File: config.mk
export PLATFORM = ihp-sg13g2
export DESIGN_NAME = stream2rgb
export DESIGN_NICKNAME = d
export VERILOG_FILES = /design/src/rtl/stream2rgb.sv
export SDC_FILE = /design/constraint.sdc
export NUM_CORES = 1
export LEC_CHECK = 0
export ABC_AREA = 0
export BUFFER_PORTS_ARGS = -buffer_cell sg13g2_buf_2
export CAP_MARGIN = 20
export CORE_MARGIN = 25
export CORE_UTILIZATION = 61
export CTS_BUF_LIST = sg13g2_buf_16
export DETAILED_ROUTE_END_ITERATION = 16
export MAX_ROUTING_LAYER = Metal4
export PLACE_DENSITY_LB_ADDON = 0.12
export REMOVE_ABC_BUFFERS = 1
export SETUP_SLACK_MARGIN = 0.05
export SLEW_MARGIN = 20
export SYNTH_ARGS = -nofsm -noshare
export SYNTH_HDL_FRONTEND = slang
export SYNTH_SLANG_ARGS = --single-unit
File: constraint.sdc
create_clock -name clk -period 1.7 [get_ports clk]
set_input_delay 0.17 -clock clk [delete_from_list [all_inputs] [get_ports clk]]
set_output_delay 0.17 -clock clk [all_outputs]
set_load 0.02 [all_outputs]
File: src/rtl/stream2rgb.sv
// Unpacks an MSB-first contiguous bitstream of {r,g,b} pixels from 32-bit words,
// and passes frame/header control words through with their payload.
`ifndef DTYPE_WIDTH
`define DTYPE_WIDTH        8
`define DTYPE_FRAME_START  8'h01
`define DTYPE_FRAME_END    8'h02
`define DTYPE_HEADER_START 8'h04
`define DTYPE_HEADER       8'h08
`define DTYPE_PIXEL_MASK   8'hF0
`endif

module stream2rgb #(
  parameter int PIXEL_WIDTH = 10
) (
  input  logic                    clk,
  input  logic                    reset,
  input  logic                    dvi,
  input  logic [`DTYPE_WIDTH-1:0] dtypei,
  input  logic [31:0]             datai,
  output logic                    rdyo,
  output logic                    dvo,
  output logic [`DTYPE_WIDTH-1:0] dtypeo,
  output logic [PIXEL_WIDTH-1:0]  r,
  output logic [PIXEL_WIDTH-1:0]  g,
  output logic [PIXEL_WIDTH-1:0]  b,
  output logic [15:0]             meta_datao
);
  localparam int PW3 = 3 * PIXEL_WIDTH;
  localparam int BW  = 32 + PW3;
  localparam logic [6:0] PW3_7 = 7'(PW3);

  typedef enum logic {IDLE, HDR_HI} state_t;

  state_t                  state, state_d;
  logic [BW-1:0]           ibuf;
  logic [6:0]              ipos;
  logic [`DTYPE_WIDTH-1:0] pix_dtype;
  logic [15:0]             hold_hi;
  logic [BW-1:0]           shifted;
  logic [PW3-1:0]          pix;
  logic                    accept, emit, is_pix, is_start, is_hdr;

  assign rdyo     = (ipos < PW3_7) && (state != HDR_HI);
  assign accept   = dvi && rdyo;
  assign emit     = (state == IDLE) && (ipos >= PW3_7);
  assign is_pix   = (dtypei & `DTYPE_PIXEL_MASK) != '0;
  assign is_start = (dtypei == `DTYPE_FRAME_START) || (dtypei == `DTYPE_HEADER_START);
  assign is_hdr   = (dtypei == `DTYPE_HEADER);
  // The oldest unconsumed pixel sits just below ipos.
  assign shifted  = ibuf >> (ipos - PW3_7);
  assign pix      = shifted[PW3-1:0];

  always_comb begin
    state_d = state;
    case (state)
      IDLE:    if (accept && !is_pix && !is_start && is_hdr) state_d = HDR_HI;
      HDR_HI:  state_d = IDLE;
      default: state_d = IDLE;
    endcase
  end

  always_ff @(posedge clk) begin
    if (reset) state <= IDLE;
    else       state <= state_d;
  end

  always_ff @(posedge clk) begin
    if (reset) begin
      ibuf       <= '0;
      ipos       <= '0;
      pix_dtype  <= '0;
      hold_hi    <= '0;
      dvo        <= 1'b0;
      dtypeo     <= '0;
      r          <= '0;
      g          <= '0;
      b          <= '0;
      meta_datao <= '0;
    end else if (state == HDR_HI) begin
      meta_datao <= hold_hi;
      dvo        <= 1'b1;
      dtypeo     <= `DTYPE_HEADER;
    end else if (emit) begin
      {r, g, b} <= pix;
      ipos      <= ipos - PW3_7;
      dvo       <= 1'b1;
      dtypeo    <= pix_dtype;
    end else if (accept) begin
      if (is_pix) begin
        ibuf      <= {ibuf[BW-33:0], datai};
        ipos      <= ipos + 7'd32;
        pix_dtype <= dtypei;
        dvo       <= 1'b0;
      end else if (is_start) begin
        ipos   <= '0;
        dvo    <= 1'b1;
        dtypeo <= dtypei;
      end else if (is_hdr) begin
        meta_datao <= datai[15:0];
        hold_hi    <= datai[31:16];
        dvo        <= 1'b1;
        dtypeo     <= `DTYPE_HEADER;
      end else begin
        ipos       <= '0;
        dvo        <= 1'b1;
        dtypeo     <= dtypei;
        meta_datao <= '0;
      end
    end else begin
      dvo <= 1'b0;
    end
  end
endmodule

==> impl_metrics.json, run 1 <==
{
  "mostFrequentLayoutCells": "nand2_1 (189), dfrbpq_1 (148), tiehi (148), buf_2 (135), buf_1 (101)",
  "dieArea_um2": 48480,
  "antenna_found_initial": 0,
  "pwr-share-seq_pct": 42.6,
  "cpPeakStageDelay_ps": 350,
  "rows": 44,
  "crit_buf_inv": 2,
  "yosysWarnings": 1,
  "synthTopCellsByArea": "dfrbpq_1 (41%), mux4_1 (13%), nand2_1 (7.8%)",
  "hold_class": "input port to flip-flop",
  "slew_violations": 0,
  "portBuffers": 98,
  "n_antenna_cell": 0,
  "status": "complete, but fails checks",
  "crit_path_end_kind": "flip-flop",
  "violations": "max-fanout violations",
  "critPathTopFamily": "multiplexers",
  "tap_cells": 0,
  "die_h_um": 220.2,
  "drt_wl_total_mm": 40.48,
  "grt_pass1_wl_mm": 62.12,
  "core-area_um2": 28180,
  "crit_top_cell": "mux2_1",
  "vias": 8711,
  "metal4_length_mm": 1.717,
  "cts.sinks": 148,
  "wl_per_cell_um": 29.70,
  "crit_type": "flip-flop to flip-flop",
  "syn_to_final_growth_pct": 24.56,
  "synth.avg_cell_area_um2": 17.60,
  "worst_ep_required_time_ps": 1870,
  "power.share.combinational_pct": 8.5,
  "cts_inserted_buffers": 49,
  "power.total_mw": 11.64,
  "clock-root-buffer": "buf_16",
  "vias_per_cell": 6.391,
  "critPathMaxFanout": 8,
  "grt_max_degree": 17,
  "grt_usage_pct": 15.36,
  "slew_headroom_pct": 86.11,
  "switchingPower_mw": 2.104,
  "globalRouteOverflowTotal": 0,
  "final_cells": 1363,
  "vdd_ir_drop_max_mv": 7.125,
  "first_iter_violations": 592,
  "post-dp-hpwl_mm": 30.86,
  "synth_area_um2": 17670,
  "leakage_nw": 539.6,
  "max_freq_ghz": 0.6157,
  "insertion_delay_ps": 290,
  "clk_pin_slew_ps": 20,
  "dp.cells": 1302,
  "ios": 99,
  "wirelength_metal2_mm": 20.51,
  "place_congestion": 0.6464,
  "fillCellCount": 1194,
  "yosysSeqAreaShare_pct": 41.04,
  "htreeDepth": 5,
  "r2r_slack_ps": 80,
  "start_util_pct": 62.70,
  "layout_min_cycle_time_ps": 1624,
  "fin_crit_sh_pct": 95.54,
  "worstPathArrival_ps": 1790,
  "maxCapViolations": 0,
  "hold_violations": 0,
  "powerDensity_nw_per_um2": 529.0,
  "first_pass_iters": 7,
  "internal-power_mw": 9.539,
  "grt_pass1_vias": 8972,
  "startpoint_type": "flip-flop",
  "synthCells": 1004,
  "dieWidth_um": 220.2,
  "synth_seq_cells": 148,
  "cts_tree": "done",
  "ant_nets": 0,
  "swShare_pct": 18.07,
  "setup_violations": 0,
  "layout-drive-gt1-share_pct": 21.20,
  "yosysUniqueCellTypes": 36,
  "final_common_cell": "nand2_1",
  "cts_max_path_buffers": 3,
  "wl_metal3_mm": 18.26,
  "crit_chain": "buf_2, buf_1, mux4_1, mux2_1, mux2_1, a221oi_1, o21ai_1",
  "drc": 0,
  "cts-hold-fix-buffers": 0,
  "yosysTopAreaCell": "dfrbpq_1",
  "clockPowerShare_pct": 48.9,
  "finClkSkew_ps": 6.831,
  "slowest_stage": "mux4_1",
  "tightest_slew_ps": 348.2,
  "netlist.area_leader.share_pct": 41.04,
  "rsz0062_at_grt": "yes",
  "cts_setup_buffers": 0,
  "drv_fanout": 1,
  "fin_nets": 1396
}
-- power groups by stage --
| stage | combinational [mW] | clock, mW | sequential [mW] |
|---|---|---|---|
| global route | 1.06 | 5.88 | 4.97 |
| CTS | 0.968 | 5.71 | 4.96 |
| finish | 0.989 | 5.69 | 4.96 |
| detailed placement | 0.956 | 0 | 4.99 |
| global placement | 0.942 | 0 | 4.98 |
| floorplan | 0.654 | 0 | 5.02 |
-- per-stage QoR --
step           worst slack [ps]  util (%)  hold WS [ps]  TNS (ps)  instance area (µm²)
5_1_grt                   36.82     78.10         23.14         0                22010
3_3_place_gp              154.6     69.86         275.4         0                19690
2_1_floorplan             -2152         -         219.9   -262470                17450
6_report                  75.89     78.10         55.21         0                22010
3_5_place_dp              104.1     69.86         285.2         0                19690
4_1_cts                   86.05     77.98         26.94         0                21980
-- path summary, 6_finish.rpt --
kind         cells past startpoint      start        endpoint
max                              7    ipos[1]            b[5]
min                              3  datai[12]  meta_datao[12]
max reg2reg                      7    ipos[1]            b[5]
min reg2reg                      2       b[5]            b[5]
-- cell families after synthesis --
kind of cell / Yosys count / synth area share, %
and+or+nand+nor: 394 / 18.84
AOI/OAI and AO/OA: 240 / 14.54
DFF: 148 / 41.04
buffers and inverters: 107 / 7.446
muxes: 106 / 17.44
xor gates and xnor gates: 8 / 0.6573
other: 1 / 0.04108
-- final cells by class --
type	count	area (µm²)	share of cell area (%)
Multi-Input combinational cell	748	9101	41.35
Sequential cell	148	7250	32.94
Timing Repair Buffer	252	2263	10.28
Clock buffer	49	2223	10.10
Tie cell	148	1074	4.880
Clock inverter	12	65.32	0.2968
Inverter	6	32.66	0.1484
-- routing by layer --
metal   up-vias  track usage (%)  share of wire, %
Metal5        -                -                 0
Metal4        0          0.09103               4.2
Metal3      322            17.64                45
Metal2     4073            27.71                51
Metal1     4316                -                 -
-- worst register-to-register path, delay by kind of cell (launching register included) --
family                 cells  stage delay (ps)
AOI/OAI and AO/OA          2              260
buffers and inverters      2              390
DFF                        1              210
muxes                      3              650
-- synth_stat cells --
cell / n
a21oi_1: 71
o21ai_1: 61
buf_8: 12
nor2b_1: 3
inv_1: 6
and2_1: 26
buf_16: 6
buf_4: 8
nand3b_1: 8
a21o_1: 5
or4_1: 2
buf_1: 38
a22oi_1: 51
nor3_1: 21
or2_1: 2
dfrbpq_1: 148
nand2_2: 41
mux4_1: 58
and4_1: 3
a21oi_2: 41
a221oi_1: 11
buf_2: 37
nor4_2: 2
and3_1: 5
nand3_1: 16
or3_1: 2
nor2_2: 2
nand2_1: 190
mux2_1: 48
nor4_1: 2
nand2b_1: 12
nand4_1: 2
tiehi: 1
nor2b_2: 1
nor2_1: 54
xnor2_1: 8
-- timing repair --
| action | in CTS | in global routing |
|---|---|---|
| gates resized for setup | 0 | 13 |
| setup endpoints to repair | 0 | 18 |
| hold endpoints to repair | 0 | 0 |
-- sequential cells by signal, indices dropped and copies added (netlist names) --
signal      cells
ipos            6
hold_hi        16
dtypeo          8
r              10
pix_dtype       8
meta_datao     16
state           1
b              10
g              10
dvo             1
ibuf           62
Power figures use the tool's default switching activity.
==> run 2, diff against run 1 <==
REMOVE_ABC_BUFFERS = unset   (was 1)
clock period = 1.86 ns   (was 1.7 ns; I/O delays follow)
==> run 2 against run 1 <==
  * Flip-flop and latch count unchanged
  * The run still ends with max-fanout violations unresolved
  * Critical path depth unchanged
  * Clock skew rose by 4.6 ps
  * Count of clock-buffer cells in the layout unchanged
  * Setup slack gained 90 ps
  * Final area decreased by 1.2%
  * Largest cell class unchanged
  * Via count rose by 1.8%
  * Global-route usage rose by 0.21 points
  * Highest routed layer unchanged
  * Utilization fell by 0.97 points
  * Die area unchanged
==> impl_metrics.json, run 2 (synthesis gave the netlist of run 1 again) <==
{
  "status": "complete, but fails checks",
  "violations": "max-fanout violations",
  "drc": 0,
  "final_cells": 1351,
  "finClkSkew_ps": 11.42,
  "core-area_um2": 28180,
  "wl_per_cell_um": 30.39,
  "swShare_pct": 18.30,
  "switchingPower_mw": 1.950,
  "startpoint_type": "flip-flop",
  "worstPathArrival_ps": 1850,
  "dp.cells": 1288,
  "first_pass_iters": 7,
  "powerDensity_nw_per_um2": 490.2,
  "cts-hold-fix-buffers": 0,
  "cts_tree": "done",
  "ant_nets": 0,
  "syn_to_final_growth_pct": 23.01,
  "first_iter_violations": 759,
  "mostFrequentLayoutCells": "nand2_1 (190), dfrbpq_1 (148), tiehi (148), buf_1 (125), buf_2 (112)",
  "metal4_length_mm": 2.656,
  "slew_violations": 0,
  "portBuffers": 98,
  "tightest_slew_ps": 513.3,
  "final_common_cell": "nand2_1",
  "clk_pin_slew_ps": 20,
  "grt_pass1_vias": 8802,
  "rows": 44,
  "r2r-start": "ipos[1]",
  "maxCapViolations": 0,
  "insertion_delay_ps": 290,
  "power.share.combinational_pct": 8.3,
  "post-dp-hpwl_mm": 31.22,
  "regMostFlops": "ibuf",
  "rsz0062_at_grt": "no",
  "hold_start": "datai[3]",
  "fin_crit_sh_pct": 91.06,
  "layout-drive-gt1-share_pct": 18.58,
  "htreeDepth": 5,
  "wirelength_metal2_mm": 20.37,
  "clock-root-buffer": "buf_16",
  "drv_fanout": 1,
  "max_freq_ghz": 0.5904,
  "crit_start": "ipos[1]",
  "pwr-share-seq_pct": 42.6,
  "layout_min_cycle_time_ps": 1694,
  "clockPowerShare_pct": 49.1,
  "hold_class": "input port to flip-flop",
  "wl_metal3_mm": 18.03,
  "internal-power_mw": 8.705,
  "tap_cells": 0,
  "leakage_nw": 569.7,
  "dieWidth_um": 220.2,
  "largest_register_ffs": 62,
  "grt_usage_pct": 15.58,
  "n_antenna_cell": 0,
  "grt_pass1_wl_mm": 62.71,
  "vdd_ir_drop_max_mv": 20.93,
  "setup_ws_ps": 166.2,
  "setup_violations": 0,
  "cts_max_path_buffers": 3,
  "crit_type": "flip-flop to flip-flop",
  "globalRouteOverflowTotal": 0,
  "vias_per_cell": 6.563,
  "place_ws_ps": 163.5,
  "cts.sinks": 148,
  "slew_headroom_pct": 79.53,
  "vias": 8866,
  "cts_inserted_buffers": 49,
  "ios": 99,
  "dieArea_um2": 48480,
  "critPathMaxFanout": 8,
  "place_congestion": 0.6751,
  "grt_max_degree": 17,
  "worst_ep_required_time_ps": 2020,
  "tns_ps": 0,
  "drt_wl_total_mm": 41.06,
  "start_util_pct": 62.70,
  "hold_violations": 0,
  "top_regs": "ibuf: 62 flops, hold_hi: 16 flops, meta_datao: 16 flops",
  "die_h_um": 220.2,
  "antenna_found_initial": 0,
  "fin_nets": 1384,
  "final_area_um2": 21730,
  "crit_path_end_kind": "flip-flop",
  "dpl_cell_area_um2": 19430,
  "highest_layer": "Metal4"
}
-- run 2: cell count changes in the layout (fill, tap and decap cells not counted), sizes merged --
| cell | previous run | this run |
|---|---|---|
| buf | 301 | 289 |
-- run 2: path summary, 6_finish.rpt --
kind                                 endpoint  slack (ps)  cells past startpoint
worst min register to register           b[3]         280                      2
worst min-delay path            meta_datao[3]          70                      3
worst max-delay path                     b[0]         170                      7
worst max register to register           b[0]         170                      7
-- run 2: layer usage --
metal,track usage (%),up-vias
Metal1,-,4300
Metal2,28.27,4181
Metal3,17.45,385
Metal4,0.4734,0
Metal5,-,-
-- run 2: final cells by class --
class	instances	area (µm²)
clock inverter	12	65.32
fill	1123	6447
timing repair buffer	240	1994
multi-input combinational	748	9096
clock buffer	49	2223
tie	148	1074
sequential	148	7250
inverter	6	32.66
-- run 2: power by group through the flow --
stage	clock network [mW]	registers, mW	logic, mW
2_1_floorplan	0	4.53	0.702
3_5_place_dp	0	4.57	0.859
4_1_cts	5.23	4.54	0.871
3_3_place_gp	0	4.56	0.849
6_report	5.23	4.54	0.887
5_1_grt	5.38	4.55	0.950
-- run 2: worst max-delay path, cell delays in order, from the launching register on --
cell and delay, ps:
dfrbpq_1 250, and3_1 170, xnor2_1 260, buf_1 250, mux2_1 220, and2_1 90, o21ai_1 190, nand3_1 120
-- run 2: repair_timing --
item | in CTS | in global routing
setup buffers | 0 | 2
setup endpoints to repair | 0 | 1
resized for setup | 0 | 0
-- run 2: stage by stage --
stage / hold slack [ps] / utilization [%] / power, mW
3_5_place_dp: 278.9 / 68.95 / 5.424
4_1_cts: 41.90 / 77.07 / 10.64
5_1_grt: 39.39 / 77.12 / 10.88
3_3_place_gp: 273.2 / 68.95 / 5.411
6_report: 72.94 / 77.12 / 10.66
2_1_floorplan: 278.7 / - / 5.235
==> run 3, diff against run 2 <==
CORE_MARGIN = 35   (was 25)
CTS_BUF_LIST = sg13g2_buf_4 sg13g2_buf_8 sg13g2_buf_16   (was sg13g2_buf_16)
==> run 3 against run 2 <==
  * The run still ends with max-fanout violations unresolved
  * Fmax fell by 2.7%
  * Final cell count rose by 3.0%
  * Worst hold slack got worse by 51 ps
  * Global-route usage fell by 2.7 points
  * Setup slack got worse by 47 ps
  * Register-to-register slack got worse by 50 ps
  * Clock skew rose by 2.4 ps
  * Sequential power barely moved
  * Critical path type unchanged
  * Critical endpoint unchanged
==> impl_metrics.json, run 3 (synthesis gave the netlist of run 1 again) <==
{
  "tightest_slew_ps": 434.0,
  "fin_nets": 1425,
  "hold_violations": 0,
  "insertion_delay_ps": 380,
  "start_util_pct": 62.52,
  "cpPeakStageDelay_ps": 250,
  "critPathMaxFanout": 8,
  "first_iter_violations": 589,
  "powerDensity_nw_per_um2": 424.5,
  "hold_start": "dtypei[0]",
  "first_pass_iters": 4,
  "slew_violations": 0,
  "fin_crit_sh_pct": 93.58,
  "grt_pass1_wl_mm": 63.39,
  "hold_end": "pix_dtype[0]",
  "syn_to_final_growth_pct": 22.77,
  "grt_usage_pct": 12.89,
  "rows": 44,
  "reg2reg_to": "b[0]",
  "cts_max_path_buffers": 3,
  "vias": 8787,
  "hold_class": "input port to flip-flop",
  "startpoint_type": "flip-flop",
  "holdPathStages": 3,
  "drt_wl_total_mm": 41.57,
  "cts_tree": "done",
  "portBuffers": 98,
  "leakage_nw": 549.1,
  "violations": "max-fanout violations",
  "top_regs": "ibuf: 62 flops, hold_hi: 16 flops, meta_datao: 16 flops",
  "globalRouteOverflowTotal": 0,
  "reg2regPathDepth": 9,
  "worst_ep_required_time_ps": 2100,
  "dieWidth_um": 240.2,
  "wl_per_cell_um": 29.86,
  "maxCapViolations": 0,
  "ios": 99,
  "clk_pin_slew_ps": 30,
  "crit_chain": "buf_1, buf_1, buf_2, mux2_1, a22oi_1, nand3b_1, a21oi_1, o21ai_1, nand3_1",
  "power.total_mw": 9.209,
  "drv_fanout": 1,
  "antenna_found_initial": 0,
  "worstPathArrival_ps": 1980,
  "htreeDepth": 5,
  "place_congestion": 0.6669,
  "dieArea_um2": 57690,
  "status": "complete, but fails checks",
  "tap_cells": 0,
  "crit_top_cell": "buf_1",
  "slowest_stage": "dfrbpq_1",
  "die_h_um": 240.2,
  "ant_nets": 0,
  "core-area_um2": 28260,
  "critPathTopFamily": "buffers and inverters",
  "crit_buf_inv": 3,
  "crit_type": "flip-flop to flip-flop",
  "layout_min_cycle_time_ps": 1741,
  "cts_inserted_buffers": 49,
  "final_common_cell": "nand2_1",
  "slew_headroom_pct": 82.69,
  "max_freq_ghz": 0.5745,
  "clock-root-buffer": "buf_8",
  "vias_per_cell": 6.313,
  "n_antenna_cell": 0,
  "drc": 0,
  "cp.depth": 9,
  "vdd_ir_drop_max_mv": 7.129,
  "post-dp-hpwl_mm": 32.21,
  "grt_pass1_vias": 9083,
  "grt_max_degree": 17,
  "cts.sinks": 148,
  "layout-drive-gt1-share_pct": 19.04,
  "r2r-start": "ipos[2]",
  "setup_violations": 0,
  "crit_path_end_kind": "flip-flop",
  "finClkSkew_ps": 13.77,
  "r2r_slack_ps": 120,
  "regMostFlops": "ibuf",
  "mostFrequentLayoutCells": "nand2_1 (190), dfrbpq_1 (148), tiehi (148), buf_2 (123), buf_1 (116)",
  "rsz0062_at_grt": "yes",
  "final_util_pct": 76.75,
  "largest_register_ffs": 62
}
==> run 3: changes by cell type in the layout (fill, tap and decap cells not counted) <==
cell           before  now
buf_8               3   37
buf_2             112  123
dlygate4sd3_1       0   36
buf_16             49   16
buf_1             125  116
buf_4               0    2
==> run 3: worst max-delay path by stage <==
stage             from  endpoint
2_1_floorplan  ipos[2]  ibuf[52]
3_3_place_gp   ipos[2]      b[0]
3_5_place_dp   ipos[2]      b[0]
4_1_cts        ipos[2]      b[0]
5_1_grt        ipos[2]      b[0]
6_report       ipos[2]      b[0]
==> run 3: final cells by class <==
cell class | count | area [µm²]
clock buffers | 49 | 1504
clock inverters | 12 | 65.32
inverters | 6 | 32.66
multi-input cells | 748 | 9096
fillers | 1235 | 6570
tie cells | 148 | 1074
repair buffers | 281 | 2669
flip-flops and latches | 148 | 7250
==> run 3: what timing repair did <==
action	4_1_cts	5_1_grt
setup endpoints to repair	0	50
resized for setup	0	5
setup buffers	0	3
hold buffers	36	0
hold endpoints to repair	64	0
==> run 3: worst register-to-register path, stage by stage (launching register included) <==
cell	delay [ps]
dfrbpq_1	250
buf_1	150
buf_1	200
buf_2	210
mux2_1	190
a22oi_1	230
nand3b_1	130
a21oi_1	70
o21ai_1	100
nand3_1	70
==> run 3: through the flow <==
step                      TNS (ps)  instances  setup slack, ps  hold slack (ps)  instance area (µm²)
after floorplan                  0       1151            340.9            278.7                18740
after global routing        -3.635       1392           -3.635           -14.07                21690
final                            0       1392            119.4            22.01                21690
after CTS                        0       1389            105.5            8.178                21660
after global placement           0       1292            141.6            276.4                19500
after detailed placement         0       1292            129.9            278.8                19500
==> run 3: power by group <==
part           switching, mW  total [mW]  internal [mW]
registers             0.0926        4.53           4.44
clock network           1.17        3.74           2.57
logic                  0.460       0.933          0.473
==> run 3: metal layers <==
metal | vias up | routed length [µm] | global-route usage, %
Metal2 | 4092 | 20650 | 22.93
Metal3 | 322 | 18690 | 14.94
Metal1 | 4373 | - | -
Metal4 | 0 | 2231 | 0.2738
Metal5 | - | 0 | -
